--- src/rtl/demux_scan_pkg.sv ---
// Shared definitions for the demux scan controller.
//   state_t      : scan FSM state encoding (IDLE, SCAN, DONE)
//   NCH_DEF      : default number of demux output channels
//   DWELL_W_DEF  : default width of the per-channel dwell count
//   SEL_W        : width of the channel select
package demux_scan_pkg;

  localparam int NCH_DEF     = 8;
  localparam int DWELL_W_DEF = 4;
  localparam int SEL_W       = 3;

  typedef enum logic [1:0] {
    IDLE = 2'd0,
    SCAN = 2'd1,
    DONE = 2'd2
  } state_t;

endpackage

--- src/rtl/demux_1to8.sv ---
// 1-to-8 demultiplexer: routes din to y[sel]; every other output is 0.
//   din : input  data bit
//   sel : input  channel select (3 bits)
//   y   : output one-hot-routed data (8 bits)
module demux_1to8 (
  input  logic       din,
  input  logic [2:0] sel,
  output logic [7:0] y
);

  // NOTE: every signal written in an always_comb gets a default first, so no
  // path through the block can leave it unassigned and infer a latch.
  always_comb begin
    y      = 8'h00;
    y[sel] = din;
  end

endmodule

--- src/rtl/demux_scan_controller.sv ---
// Scan controller: walks the enabled channels of an 8-way demux in ascending
// order, holding each for dwell+1 cycles, then pulses done for one cycle.
//   clk     : input  clock, all state updates on the rising edge
//   rst     : input  synchronous active-high reset
//   start   : input  begin one scan (only looked at in IDLE)
//   en_mask : input  channels to visit, latched at start
//   dwell   : input  extra hold cycles per channel, latched at start
//   Din     : input  serial data routed to the selected channel
//   S       : output current channel select (0 when not busy)
//   Y       : output demux outputs (all 0 when not busy)
//   busy    : output high while a scan is in progress
//   done    : output one-cycle pulse when the scan completes
module demux_scan_controller
  import demux_scan_pkg::*;
#(
  parameter int NCH     = NCH_DEF,
  parameter int DWELL_W = DWELL_W_DEF
) (
  input  logic               clk,
  input  logic               rst,
  input  logic               start,
  input  logic [NCH-1:0]     en_mask,
  input  logic [DWELL_W-1:0] dwell,
  input  logic               Din,
  output logic [SEL_W-1:0]   S,
  output logic [NCH-1:0]     Y,
  output logic               busy,
  output logic               done
);

  state_t             state_q, state_d;
  logic [NCH-1:0]     mask_q,  mask_d;
  logic [DWELL_W-1:0] dwell_q, dwell_d;
  logic [DWELL_W-1:0] cnt_q,   cnt_d;
  logic [SEL_W-1:0]   sel_q,   sel_d;
  logic [SEL_W:0]     nxt;

  // Index of the lowest set bit; only called with a non-zero mask.
  function automatic logic [SEL_W-1:0] first_set(input logic [NCH-1:0] mask);
    logic [SEL_W-1:0] idx;
    idx = '0;
    // Descending walk so the lowest set bit is the last one written.
    for (int i = NCH - 1; i >= 0; i--) begin
      if (mask[i]) idx = SEL_W'(i);
    end
    return idx;
  endfunction

  // {found, index} of the lowest set bit strictly above cur. Channel 7 has
  // nothing above it, so the scan never wraps back to lower channels.
  function automatic logic [SEL_W:0] next_set(input logic [NCH-1:0] mask,
                                              input logic [SEL_W-1:0] cur);
    logic [SEL_W:0] r;
    r = '0;
    for (int i = NCH - 1; i >= 0; i--) begin
      if (mask[i] && (i > int'(cur))) r = {1'b1, SEL_W'(i)};
    end
    return r;
  endfunction

  // NOTE: sequential state uses non-blocking assignments so every register
  // samples pre-edge values, independent of statement order.
  always_ff @(posedge clk) begin
    if (rst) begin
      state_q <= IDLE;
      mask_q  <= '0;
      dwell_q <= '0;
      cnt_q   <= '0;
      sel_q   <= '0;
    end else begin
      state_q <= state_d;
      mask_q  <= mask_d;
      dwell_q <= dwell_d;
      cnt_q   <= cnt_d;
      sel_q   <= sel_d;
    end
  end

  always_comb begin
    state_d = state_q;
    mask_d  = mask_q;
    dwell_d = dwell_q;
    cnt_d   = cnt_q;
    sel_d   = sel_q;
    nxt     = next_set(mask_q, sel_q);

    unique case (state_q)
      IDLE: begin
        if (start) begin
          if (en_mask != '0) begin
            mask_d  = en_mask;
            dwell_d = dwell;
            sel_d   = first_set(en_mask);
            cnt_d   = '0;
            state_d = SCAN;
          end else begin
            // Nothing to scan: report completion straight away.
            state_d = DONE;
          end
        end
      end
      SCAN: begin
        if (cnt_q == dwell_q) begin
          if (nxt[SEL_W]) begin
            sel_d = nxt[SEL_W-1:0];
            cnt_d = '0;
          end else begin
            state_d = DONE;
          end
        end else begin
          cnt_d = cnt_q + 1'b1;
        end
      end
      DONE: begin
        sel_d   = '0;
        cnt_d   = '0;
        state_d = IDLE;
      end
      default: state_d = IDLE;
    endcase
  end

  assign busy = (state_q == SCAN);
  assign done = (state_q == DONE);
  assign S    = busy ? sel_q : '0;

  // Gating Din with busy keeps Y at zero outside a scan.
  demux_1to8 u_demux (
    .din (Din & busy),
    .sel (S),
    .y   (Y)
  );

endmodule
--- config.mk ---
export PLATFORM = ihp-sg13g2
export DESIGN_NAME = demux_scan_controller
export DESIGN_NICKNAME = d
export VERILOG_FILES = /design/src/rtl/demux_scan_pkg.sv /design/src/rtl/demux_1to8.sv /design/src/rtl/demux_scan_controller.sv
export SDC_FILE = /design/constraint.sdc
export NUM_CORES = 1
export LEC_CHECK = 0
export ABC_AREA = 1
export BUFFER_PORTS_ARGS = -buffer_cell sg13g2_buf_4
export CAP_MARGIN = 25
export CORE_MARGIN = 24
export CORE_UTILIZATION = 40
export DETAILED_ROUTE_END_ITERATION = 7
export HOLD_SLACK_MARGIN = 0.15
export SYNTH_ARGS = -nofsm -noshare
export SYNTH_HDL_FRONTEND = slang
export SYNTH_SLANG_ARGS = --single-unit
--- constraint.sdc ---
create_clock -name clk -period 3.35 [get_ports clk]
set_clock_uncertainty 0.2 [all_clocks]
set_input_delay 0.335 -clock clk [delete_from_list [all_inputs] [get_ports clk]]
set_output_delay 0.335 -clock clk [all_outputs]
set_load 0.02 [all_outputs]
# Word level (Yosys, flattened, before mapping)
# Cells that the tools add are included.
# W data, S select, Z words.
# word_totals
reg_bits	21
input_bits	16
output_inout_bits	13
elab_cells	74
# classes
addsub	1
order_cmp	9
n_eq_ne	9
muxes	33
bitwise	2
n_reduce_logical	15
# op_table
op	count
$mux W4	11
$mux W3	13
$gt A3 B3 Y1 const A	4
$pmux W4 S3	1
$pmux W3 S3	1
$and A8 B8 Y8	1
$logic_and A1 B1 Y1	8
$mux W2	4
$reduce_bool A8 Y1	1
$gt A2 B3 Y1 const A	2
$ne A2 B2 Y1 const B	3
$reduce_and A3 Y1	2
$reduce_and A5 Y1	1
$add A4 B1 Y4 const B	1
$eq A4 B4 Y1	1
$lt A3 B4 Y1 const B	1
$ne A2 B1 Y1 const B	2
$pmux W2 S2	1
$reduce_and A4 Y1	1
$demux W1 S3	1
$ge A3 B1 Y1 const B	1
$gt A1 B3 Y1 const A	1
$ne A3 B3 Y1 const B	1
$reduce_bool A3 Y1	1
5 further kinds	5

# Longest topological paths before layout
# Gate-level depths: netlist (run 1).
# depth
word_depth	12
depth_mapped	10
ltp_nobuf	10

# By module
# Synthesis (run 1) repeated with hierarchy kept, for this count alone.
# unflattened
cells_unflattened	200
hier_area_um2	2454.8
# by_module_without_submodules
module	instances	cells_per_inst	area_per_inst_um2	seq_area_each_um2
demux_scan_controller	1	183	2309.7	979.8
demux_1to8	1	17	145.2	0.0

# Worst setup path before layout (run 1)
# Ideal clock, no wire load.
# synth_timing
path_type	reg-to-output
from	register state_q[0]
to	output Y[3]
arrival_time_ns	1.109
required_ns	2.815
setup_slack_ns	1.706
path_stages_with_launch	7
path_buffers	0
path_cell_list	dfrbpq_1 -> inv_2 -> nor2_2 -> inv_2 -> nor2_1 -> nand2_1 -> nor4_1
# synth_via
elab_chain_cells	7
# synth_rtl
item	line	text
start, declared	demux_scan_controller.sv:31	state_t state_q, state_d;
start signal, assigned	demux_scan_controller.sv:71	state_q <= state_d;
$eq A2 B1 Y1 *	demux_scan_controller.sv:123	assign busy = (state_q == SCAN);
named net busy	demux_scan_controller.sv:27	output logic busy,
$mux W3 *	demux_scan_controller.sv:125	assign S = busy ? sel_q : '0;
named net S[0]	demux_scan_controller.sv:25	output logic [SEL_W-1:0] S,
$lt A3 B4 Y1 (implied by the code) or $ge A3 B1 Y1 (tied branches)	demux_1to8.sv:15	y[sel] = din;
$logic_and A1 B1 Y1 (implied by the code)	demux_1to8.sv:15	
$mux W1 (implied by the code)	demux_1to8.sv:15	
$demux W1 S3 *	demux_1to8.sv:15	
$and A8 B8 Y8 (no source line) *	--	
end, declared	demux_scan_controller.sv:26	output logic [NCH-1:0] Y,
# The timed path passes the listed nets; every way through them passes the cells marked *.

# Final worst setup path (run 1)
# layout_timing
from	input en_mask[2]
to	register dwell_q[3]
# layout_via
elab_chain_cells	2
# layout_rtl
item	line	text
start, declared	demux_scan_controller.sv:22	input logic [NCH-1:0] en_mask,
$reduce_bool A8 Y1	demux_scan_controller.sv:90	if (en_mask != '0) begin
$reduce_and A3 Y1 (no source line)	--	
end signal, assigned	demux_scan_controller.sv:73	dwell_q <= dwell_d;
end, declared	demux_scan_controller.sv:33	logic [DWELL_W-1:0] dwell_q, dwell_d;
# No other way between the ends.
# A chain may end at the register's enable or synchronous reset.

==> results of run 1 <==
[power by group]
part	switching [mW]	internal [mW]
combinational	0.102	0.0802
sequential	0.0174	0.361
clock	0.0541	0.0549
[what timing repair did]
| item | in CTS | in global routing |
|---|---|---|
| setup buffers | 0 | 0 |
| hold buffers | 16 | 1 |
| endpoints found under the hold margin | 15 | 1 |
[layout make-up]
type	instances	area, um2
inverters	25	142
flip-flops and latches	20	980
repair buffers	50	720
fillers	299	2220
clock buffers	5	72.6
multi-input cells	138	1170
tie cells	20	145
[kinds of logic (layout without fill, tap and decap cells)]
| family | count (synthesis) | count (layout) | synth area share [%] |
|---|---|---|---|
| buf+inv | 28 | 80 | 7.10 |
| flops | 20 | 20 | 42.2 |
| xor+xnor | 4 | 4 | 2.50 |
| compound gates | 39 | 39 | 15.2 |
| simple gates | 95 | 95 | 32.7 |
| other cells | 1 | 20 | 0.312 |
[cells in the final DEF (no fill, tap or decap), drive strengths merged, types with 2 or more instances in the layout]
cell type and n:
nand2 36, dfrbpq 20, inv 25, o21ai 20
nor3 4, xor2 4, nor2b 8, tiehi 20
nor4 2, dlygate4sd3 17, buf 38, a21oi 19
nand3 8, nor2 36
[state kept, by name, indices dropped and copies added (netlist names)]
register	cells
sel_q	3
state_q	2
mask_q	7
cnt_q	4
dwell_q	4
[through the flow]
step | worst slack, ps | std cells | instance area (um2)
floorplan | 1710 | 206 | 2460
global placement | 1740 | 236 | 2880
detailed placement | 1670 | 236 | 2880
CTS | 1530 | 257 | 3220
global route | 1360 | 258 | 3230
finish | 1520 | 258 | 3230
[worst min-delay path, delay by kind of cell]
family | cells | cell delay [ps]
buf+inv | 1 | 60
compound gates | 2 | 110
[layer usage]
metal | up-vias | global-route usage (%) | share of wire [%]
Metal5 | - | 0 | 0
Metal4 | 0 | 0.149 | 2.1
Metal3 | 29 | 7.00 | 40
Metal2 | 585 | 13.2 | 58
Metal1 | 735 | - | -
[worst paths after layout]
check | endpoint | start | depth (start not counted)
hold reg to reg | cnt_q[1] | cnt_q[1] | 2
setup / recovery | dwell_q[3] | en_mask[2] | 11
setup reg to reg | dwell_q[3] | state_q[1] | 9
hold / removal | dwell_q[0] | dwell[0] | 3
==> flow_metrics.py, run 1 <==
metrics = {
    "synth": {
        "synthTopCellsByCount": "33 x nor2_1, 32 x nand2_1, 22 x inv_1, 20 x dfrbpq_1, 20 x o21ai_1",
        "synth_top_area_share_pct": 42.2,
        "ys_dominant_reg_cell": "dfrbpq_1",
        "yosysSeqAreaShare_pct": 42.2,
        "netlist_top_cells_area": "dfrbpq_1 42%, nor2_1 10%, nand2_1 10%, o21ai_1 7.8%, a21oi_1 7.4%",
        "synthDistinctLibCells": 18,
        "synthCells": 187,
        "yosysWarnings": 1,
        "yosysMostFrequentCell": "nor2_1",
        "syn_area_mm2": 0.00232,
        "syn_avg_cell_area_um2": 12.4,
        "ys_seq_elements": 20,
        "yosysTopAreaCell": "dfrbpq_1",
    },
    "finish": {
        "fin_util_pct": 59.3,
        "nets": 276,
        "antenna_cells": 0,
        "drive_above_1_share_pct": 16.7,
        "area_growth_syn_to_layout_pct": 39.0,
    },
    "power": {
        "power_density_mw_per_mm2": 207,
        "vdd_drop_max_v": 0.00181,
        "p_leak_nw": 160,
        "total_power_uw": 669,
    },
    "clock_network": {
        "cts-root-buf": "buf_4",
        "cts_tree": "done",
        "htree_levels": 2,
        "clock_latency_ps": 190,
        "cts_resized": 0,
        "cts.reportedPaths.clkPinSlew_ps": 40,
        "numCtsBuffers": 5,
        "clock_path_buffers": 2,
        "clock_sinks": 20,
    },
    "run_status": {
        "status": "complete, no violations",
    },
    "die": {
        "rows": 19,
        "num_tap_cells": 0,
        "start_util_pct": 42.7,
        "io_pins": 29,
        "core-area_mm2": 0.00545,
        "die_w_um": 124,
        "die_area_mm2": 0.0154,
        "die_h_um": 124,
    },
    "critical_path": {
        "slowest_delay_ps": 380,
        "crit_arrival_ps": 1700,
        "crit_slowest_cell": "dlygate4sd3_1",
        "cp.required_ps": 3220,
        "start_kind": "input port",
        "worstSetupPathType": "in -> reg",
        "cp_common_cell": "nor2_1",
        "cp_top_family": "buffers and inverters",
        "crit_chain": "buf_4 -> nor2_1 -> nand2_1 -> nor2_1 -> nor2_1 -> nand2_1 -> buf_1 -> buf_1 -> o21ai_1 -> a21oi_1 -> dlygate4sd3_1",
        "rrSetupSlack_ps": 1620,
        "crit_buf_inv": 4,
        "path_max_fanout": 8,
        "end_kind": "flip-flop",
    },
    "timing": {
        "maxSlewHeadroom_pct": 88.4,
        "maxSlewViolCount": 0,
        "finalWorstPathRequiredPeriod_ps": 1830,
        "hold_slack_ps": 154,
        "worst_pin_slew_ps": 291,
        "fin_crit_sh_pct": 54.7,
        "max_freq_mhz": 546,
        "finalSetupTns_ps": 0,
        "rsz0062_at_grt": "false",
        "drv_fanout": 0,
        "finalHoldViolations": 0,
        "setup_violations": 0,
    },
    "grt": {
        "grt_pass1_wl_um": 8450,
        "gr-total-overflow": 0,
        "grt_pass1_vias": 1404,
        "grt_max_degree": 9,
        "track_usage_pct": 4.90,
        "antenna_found_initial": 0,
    },
    "detailed_routing": {
        "vias": 1349,
        "wl_um": 5110,
        "drt_iter0_markers": 122,
        "dr.pass1.iters": 4,
        "wl_per_cell_um": 19.8,
        "post_drt_via_cell_ratio": 5.23,
        "drcViolationCount": 0,
        "metal2_length_um": 2940,
        "dr_wl_metal3_um": 2060,
        "route.metal4.wl_um": 107,
        "ant_nets": 0,
    },
    "flow_run": {
        "drv_cap": 0,
    },
    "worst_hold_path": {
        "hold_path_class": "in -> reg",
    },
    "placement": {
        "place_congestion": 0.539,
        "dp_hpwl_um": 4070,
        "port_buffers": 28,
    },
}
No activity file was read; power rests on OpenSTA's default activity.
==> run 2: changes to the inputs <==
--- a/config.mk
+++ b/config.mk
@@ -5,7 +5,7 @@
 export SDC_FILE = /design/constraint.sdc
 export NUM_CORES = 1
 export LEC_CHECK = 0
-export ABC_AREA = 1
+export ABC_AREA = 0
 export BUFFER_PORTS_ARGS = -buffer_cell sg13g2_buf_4
 export CAP_MARGIN = 25
 export CORE_MARGIN = 24
==> constraint.sdc (replaced) <==
create_clock -name clk -period 1.5 [get_ports clk]
set_clock_uncertainty 0.2 [all_clocks]
set_input_delay 0.15 -clock clk [delete_from_list [all_inputs] [get_ports clk]]
set_output_delay 0.15 -clock clk [all_outputs]
set_load 0.02 [all_outputs]
==> flow_metrics.py, run 2 <==
metrics = {
    "run_status": {
        "status": "complete, no violations",
    },
    "critical_path": {
        "cp_common_cell": "a21oi_1",
        "slowest_delay_ps": 400,
        "rrSetupSlack_ps": 70,
        "worstSetupPathType": "reg -> reg",
        "crit_slowest_cell": "dlygate4sd3_1",
        "end_kind": "flip-flop",
        "path_max_fanout": 6,
        "crit_arrival_ps": 1300,
        "start_kind": "flip-flop",
        "reg2reg_from": "state_q[0]",
        "rr_worst_depth": 5,
        "r2r_end": "mask_q[3]",
        "crit_chain": "or2_1 -> a21oi_1 -> nand3_1 -> dlygate4sd3_1 -> a21oi_1",
        "crit_buf_inv": 1,
        "cp_top_family": "buffers and inverters",
        "cp.required_ps": 1370,
    },
    "finish": {
        "reg_top3": "mask_q x7, cnt_q x4, dwell_q x4",
        "register_area_um2": 983,
        "area_growth_syn_to_layout_pct": 42.2,
        "final_cell_count_no_fill": 260,
        "largest_reg_flops": 7,
        "layout_commonest_cell": "buf_4",
        "multi_input_area_mm2": 0.00136,
        "drive_above_1_share_pct": 18.5,
        "final_area_mm2": 0.00354,
        "antenna_cells": 0,
        "final_cell_mix": "33 x buf_4, 24 x nor2_1, 24 x dlygate4sd3_1",
        "largest-register": "mask_q",
        "n_fill_cell": 335,
        "nets": 278,
    },
    "die": {
        "die_w_um": 127,
        "rows": 20,
        "start_util_pct": 41.8,
        "io_pins": 29,
        "die_area_mm2": 0.0161,
        "die_h_um": 127,
        "core-area_mm2": 0.00595,
        "num_tap_cells": 0,
    },
    "timing": {
        "max_freq_mhz": 699,
        "worst_pin_slew_ps": 211,
        "setup_violations": 0,
        "finalHoldViolations": 0,
        "maxSlewHeadroom_pct": 91.6,
        "fin_crit_sh_pct": 95.3,
        "finalWorstPathRequiredPeriod_ps": 1430,
        "drv_fanout": 0,
        "maxSlewViolCount": 0,
    },
    "synth": {
        "ys_seq_elements": 20,
        "yosysSeqAreaShare_pct": 39.4,
        "yosysTopAreaCell": "dfrbpq_1",
        "syn_avg_cell_area_um2": 14.3,
        "yosysMostFrequentCell": "nor2_1",
        "synth_top_area_share_pct": 39.4,
        "netlist_top_cells_area": "dfrbpq_1 39%, nor2_1 7.0%, a21oi_1 6.9%, o21ai_1 4.7%, nand2_1 4.1%",
        "yosysWarnings": 1,
        "ys_dominant_reg_cell": "dfrbpq_1",
        "syn_area_mm2": 0.00249,
        "synthCells": 174,
        "synthTopCellsByCount": "24 x nor2_1, 20 x dfrbpq_1, 19 x a21oi_1, 14 x nand2_1, 13 x o21ai_1",
        "synthDistinctLibCells": 33,
    },
    "detailed_routing": {
        "ant_nets": 0,
        "route.metal4.wl_um": 252,
        "post_drt_via_cell_ratio": 5.70,
        "drcViolationCount": 0,
        "drt_iter0_markers": 114,
        "metal2_length_um": 3010,
        "wl_per_cell_um": 22.2,
        "dr_wl_metal3_um": 2510,
        "wl_um": 5770,
        "dr.pass1.iters": 4,
        "vias": 1481,
    },
    "grt": {
        "busiest_layer": "Metal2",
        "grt_max_degree": 9,
        "grt_util_metal2_pct": 14.0,
        "grt_pass1_vias": 1447,
        "metal4_usage_pct": 0,
        "grt_use_metal3_pct": 7.73,
        "antenna_found_initial": 0,
        "grt_pass1_wl_um": 9400,
        "track_usage_pct": 5.25,
        "gr-total-overflow": 0,
    },
    "clock_network": {
        "clock_path_buffers": 2,
        "cts_tree": "done",
        "cts-root-buf": "buf_4",
        "clock_latency_ps": 190,
        "numCtsBuffers": 5,
        "htree_levels": 2,
        "cts.reportedPaths.clkPinSlew_ps": 40,
        "clock_sinks": 20,
    },
    "worst_hold_path": {
        "holdPathEnd": "cnt_q[3]",
        "hold_start": "cnt_q[3]",
        "hold_path_class": "reg -> reg",
        "whs_path_depth": 2,
    },
    "placement": {
        "dp.cells": 226,
        "placed_area_mm2": 0.00302,
        "port_buffers": 28,
        "place_congestion": 0.532,
        "dp_hpwl_um": 4420,
    },
    "power": {
        "vdd_drop_max_v": 0.00323,
        "p_leak_nw": 173,
        "power_density_mw_per_mm2": 470,
    },
    "flow_run": {
        "drv_cap": 0,
    },
}
## run 2: cell types whose count changed after synthesis, moves of 4 or more
cell,before,now
nand2_1,32,14
inv_1,22,7
nor2_1,33,24
and2_1,0,7
o21ai_1,20,13
mux2_1,0,4
or2_1,0,4
xnor2_1,0,4
xor2_1,4,0
## run 2: layer usage
metal,vias to the layer above,part of all wire (%)
Metal5,-,0
Metal4,0,4.4
Metal3,48,43
Metal2,666,52
Metal1,767,-
## run 2: power breakdown
group	switching [mW]	internal, mW
logic	0.272	0.270
registers	0.0565	0.813
clock network	0.128	0.123
total	0.456	1.21
## run 2: worst register-to-register path: cells and delay by family, from the launching register on
kind / cells / stage delay, ps
buf+inv: 1 / 400
simple gates: 2 / 260
compound gates: 2 / 230
flops: 1 / 230
## run 2: worst max path at each step
stage | startpoint | to | slack [ps] | cells after the start
6_report | state_q[0] | mask_q[3] | 70 | 5
5_1_grt | sel_q[1] | cnt_q[2] | -3 | 6
4_1_cts | state_q[1] | Y[1] | 20 | 5
3_5_place_dp | sel_q[2] | cnt_q[1] | 100 | 7
3_3_place_gp | state_q[1] | sel_q[1] | 140 | 7
2_1_floorplan | sel_q[1] | cnt_q[1] | 240 | 7
## run 2: final cells by class
type	instances	share of cell area, %
multi-input combinational	138	38.4
timing repair buffer	68	26.1
sequential	20	27.8
tie	20	4.10
clock buffer	5	2.05
inverter	9	1.49
## run 2: logic make-up after synthesis
family                    count (synthesis)  synth area share (%)
and+or+nand+nor                          91                  33.8
buffers and inverters                    15                  5.91
other                                     1                 0.292
muxes                                     4                  2.92
DFF                                      20                  39.4
AOI/OAI and AO/OA                        39                  15.3
xor gates and xnor gates                  4                  2.33
## run 2: per-stage QoR
step | utilization (%) | worst slack (ps) | total power, mW | hold slack (ps) | TNS (ps)
finish | 59.4 | 70.1 | 1.66 | 155 | 0
global route | 59.4 | -2.74 | 1.76 | 179 | -4.03
floorplan | - | 237 | 1.22 | 5.75 | 0
detailed placement | 50.7 | 97.2 | 1.34 | 95.9 | 0
CTS | 58.8 | 18.8 | 1.65 | 156 | 0
global placement | 50.7 | 136 | 1.33 | 94.6 | 0
## run 2: timing repair
item                       in CTS  in global routing
hold buffers                   25                  0
setup buffers                   0                  4
gates resized for setup         0                  4
setup endpoints to repair       0                 16
hold endpoints to repair       20                  0
==> run 3: changes to the inputs <==
--- a/config.mk
+++ b/config.mk
@@ -14,4 +14,5 @@
 export HOLD_SLACK_MARGIN = 0.15
 export SYNTH_ARGS = -nofsm -noshare
 export SYNTH_HDL_FRONTEND = slang
+export SYNTH_HIERARCHICAL = 1
 export SYNTH_SLANG_ARGS = --single-unit
==> flow_metrics.py, run 3 <==
metrics = {
    "critical_path": {
        "path_depth": 7,
        "rr_worst_depth": 7,
        "start_kind": "flip-flop",
        "end_kind": "flip-flop",
        "crit_chain": "buf_1 -> nor2_1 -> a22oi_1 -> and4_1 -> or3_2 -> a221oi_1 -> nor3_2",
        "crit_arrival_ps": 1270,
        "slowest_delay_ps": 260,
        "path_max_fanout": 7,
        "crit_slowest_cell": "dfrbpq_1",
        "cp_top_family": "simple AND/OR/NAND/NOR gates",
        "crit_buf_inv": 1,
        "cp.required_ps": 1360,
        "worstSetupPathType": "reg -> reg",
    },
    "finish": {
        "area_growth_syn_to_layout_pct": 36.2,
        "drive_above_1_share_pct": 21.4,
        "reg_top3": "mask_q x7, cnt_q x4, dwell_q x4",
        "nets": 270,
        "largest_reg_flops": 7,
        "antenna_cells": 0,
        "final_cell_mix": "35 x buf_4, 20 x tiehi, 19 x nor2b_1, 19 x nor2_1, 19 x dfrbpq_1",
        "n_fill_cell": 350,
        "largest-register": "mask_q",
        "register_area_um2": 982,
        "multi_input_area_mm2": 0.00148,
        "layout_commonest_cell": "buf_4",
        "final_area_mm2": 0.00351,
    },
    "clock_network": {
        "clock_latency_ps": 190,
        "cts_tree": "done",
        "clock_sinks": 20,
        "numCtsBuffers": 5,
        "cts.reportedPaths.clkPinSlew_ps": 40,
        "clock_path_buffers": 2,
        "htree_levels": 2,
        "cts-root-buf": "buf_4",
    },
    "placement": {
        "dp_hpwl_um": 4270,
        "place_congestion": 0.522,
        "port_buffers": 28,
        "placed_area_mm2": 0.00307,
        "dp_slack_ps": 57.0,
    },
    "timing": {
        "finalSetupTns_ps": 0,
        "fin_crit_sh_pct": 94.0,
        "timing.final.ws_setup_ps": 89.7,
        "setup_violations": 0,
        "finalHoldViolations": 0,
        "maxSlewHeadroom_pct": 90.3,
        "worst_pin_slew_ps": 244,
        "rsz0062_at_grt": "false",
        "maxSlewViolCount": 0,
        "max_freq_mhz": 709,
        "drv_fanout": 0,
        "finalWorstPathRequiredPeriod_ps": 1410,
    },
    "grt": {
        "grt_max_degree": 9,
        "gr-total-overflow": 0,
        "grt_pass1_wl_um": 8750,
        "antenna_found_initial": 0,
        "grt_pass1_vias": 1368,
        "track_usage_pct": 4.93,
    },
    "flow_run": {
        "drv_cap": 0,
    },
    "power": {
        "p_seq_share_pct": 52.3,
        "vdd_drop_max_v": 0.00351,
        "power_density_mw_per_mm2": 471,
        "p_int_mw": 1.22,
        "comb_power_share_pct": 33.1,
        "p_sw_share_pct": 26.2,
        "p_sw_uw": 433,
        "clockPowerShare_pct": 14.6,
        "p_leak_nw": 179,
    },
    "synth": {
        "syn_avg_cell_area_um2": 14.8,
        "yosysTopAreaCell": "dfrbpq_1",
        "yosysWarnings": 4,
        "synthTopCellsByCount": "22 x nor2_1, 20 x dfrbpq_1, 19 x nor2b_1, 13 x nand2_1, 13 x o21ai_1",
        "synthCells": 174,
        "yosysSeqAreaShare_pct": 38.1,
        "synth_top_area_share_pct": 38.1,
        "syn_area_mm2": 0.00257,
        "synthDistinctLibCells": 34,
        "ys_seq_elements": 20,
        "netlist_top_cells_area": "dfrbpq_1 38%, mux2_1 7.0%, nor2b_1 6.7%, nor2_1 6.2%, o21ai_1 4.6%",
        "yosysMostFrequentCell": "nor2_1",
        "ys_dominant_reg_cell": "dfrbpq_1",
    },
    "detailed_routing": {
        "wl_um": 5590,
        "ant_nets": 0,
        "post_drt_via_cell_ratio": 5.48,
        "drcViolationCount": 0,
        "wl_per_cell_um": 22.2,
        "drt_iter0_markers": 97,
        "dr.pass1.iters": 4,
        "vias": 1382,
    },
    "worst_hold_path": {
        "hold_path_class": "reg -> reg",
        "whs_path_depth": 2,
    },
    "die": {
        "io_pins": 29,
        "die_w_um": 128,
        "die_area_mm2": 0.0164,
        "core-area_mm2": 0.00606,
        "start_util_pct": 42.5,
        "num_tap_cells": 0,
        "die_h_um": 128,
        "rows": 20,
    },
    "run_status": {
        "status": "complete, no violations",
    },
}
run 3: changes by cell type after synthesis, moves of 3 or more:
cell	delta
a21oi_1	-9
mux2_1	+6
nand2b_2	+3
nor2b_1	+11
xnor2_1	-4
xor2_1	+4
run 3: power by group through the flow:
stage,Clock (mW),Sequential (mW),Combinational (mW)
after floorplan,0,0.849,0.397
after global placement,0,0.870,0.475
after detailed placement,0,0.872,0.482
after CTS,0.247,0.864,0.525
after global routing,0.271,0.872,0.601
final,0.241,0.865,0.547
run 3: logic make-up (layout without fill, tap and decap cells):
logic type / count (synthesis) / in the layout / share of synthesized area [%]
AND/OR/NAND/NOR: 95 / 95 / 34.4
AO/OA/AOI/OAI: 32 / 32 / 12.9
flip-flops: 20 / 20 / 38.1
buffers and inverters: 12 / 71 / 5.07
multiplexers: 10 / 10 / 7.05
XOR/XNOR: 4 / 4 / 2.26
other: 1 / 20 / 0.282
run 3: path summary, 6_finish.rpt:
| kind | start | to | slack (ps) |
|---|---|---|---|
| worst max-delay path | sel_q[2] | sel_q[2] | 90 |
| worst min register to register | state_q[1] | state_q[1] | 150 |
| worst min-delay path | state_q[1] | state_q[1] | 150 |
| worst max register to register | sel_q[2] | sel_q[2] | 90 |
run 3: per-layer routing:
metal,wire [um],share of wire (%),GRT usage [%],vias up
Metal2,3020,54,13.0,597
Metal4,196,3.5,0.115,0
Metal5,0,0,0,-
Metal3,2370,42,7.36,40
Metal1,-,-,-,745
run 3: worst register-to-register path: stages (launching register included):
cell,delay (ps)
dfrbpq_1,260
buf_1,140
nor2_1,50
a22oi_1,190
and4_1,190
or3_2,120
a221oi_1,60
nor3_2,80
run 3: layout make-up:
class / instances / area share (%)
Multi-Input combinational cell: 141 / 42.1
Sequential cell: 20 / 28.0
Timing Repair Buffer: 59 / 22.6
Tie cell: 20 / 4.14
Clock buffer: 5 / 2.07
Inverter: 7 / 1.14
run 3: repair_timing:
item / 4_1_cts / 5_1_grt
hold buffers: 17 / 0
endpoints found under the setup margin: 8 / 14
setup buffers: 3 / 6
gates resized for setup: 1 / 5
pin swaps: 0 / 4
gates cloned: 0 / 0
endpoints found under the hold margin: 20 / 0
run 3: per-stage QoR:
| stage | hold slack (ps) | cells | power [mW] | utilization, % |
|---|---|---|---|---|
| floorplan | 67.6 | 193 | 1.25 | - |
| global placement | 131 | 222 | 1.35 | 50.7 |
| detailed placement | 132 | 222 | 1.35 | 50.7 |
| CTS | 154 | 247 | 1.64 | 57.0 |
| global route | 170 | 252 | 1.74 | 57.9 |
| finish | 151 | 252 | 1.65 | 57.9 |
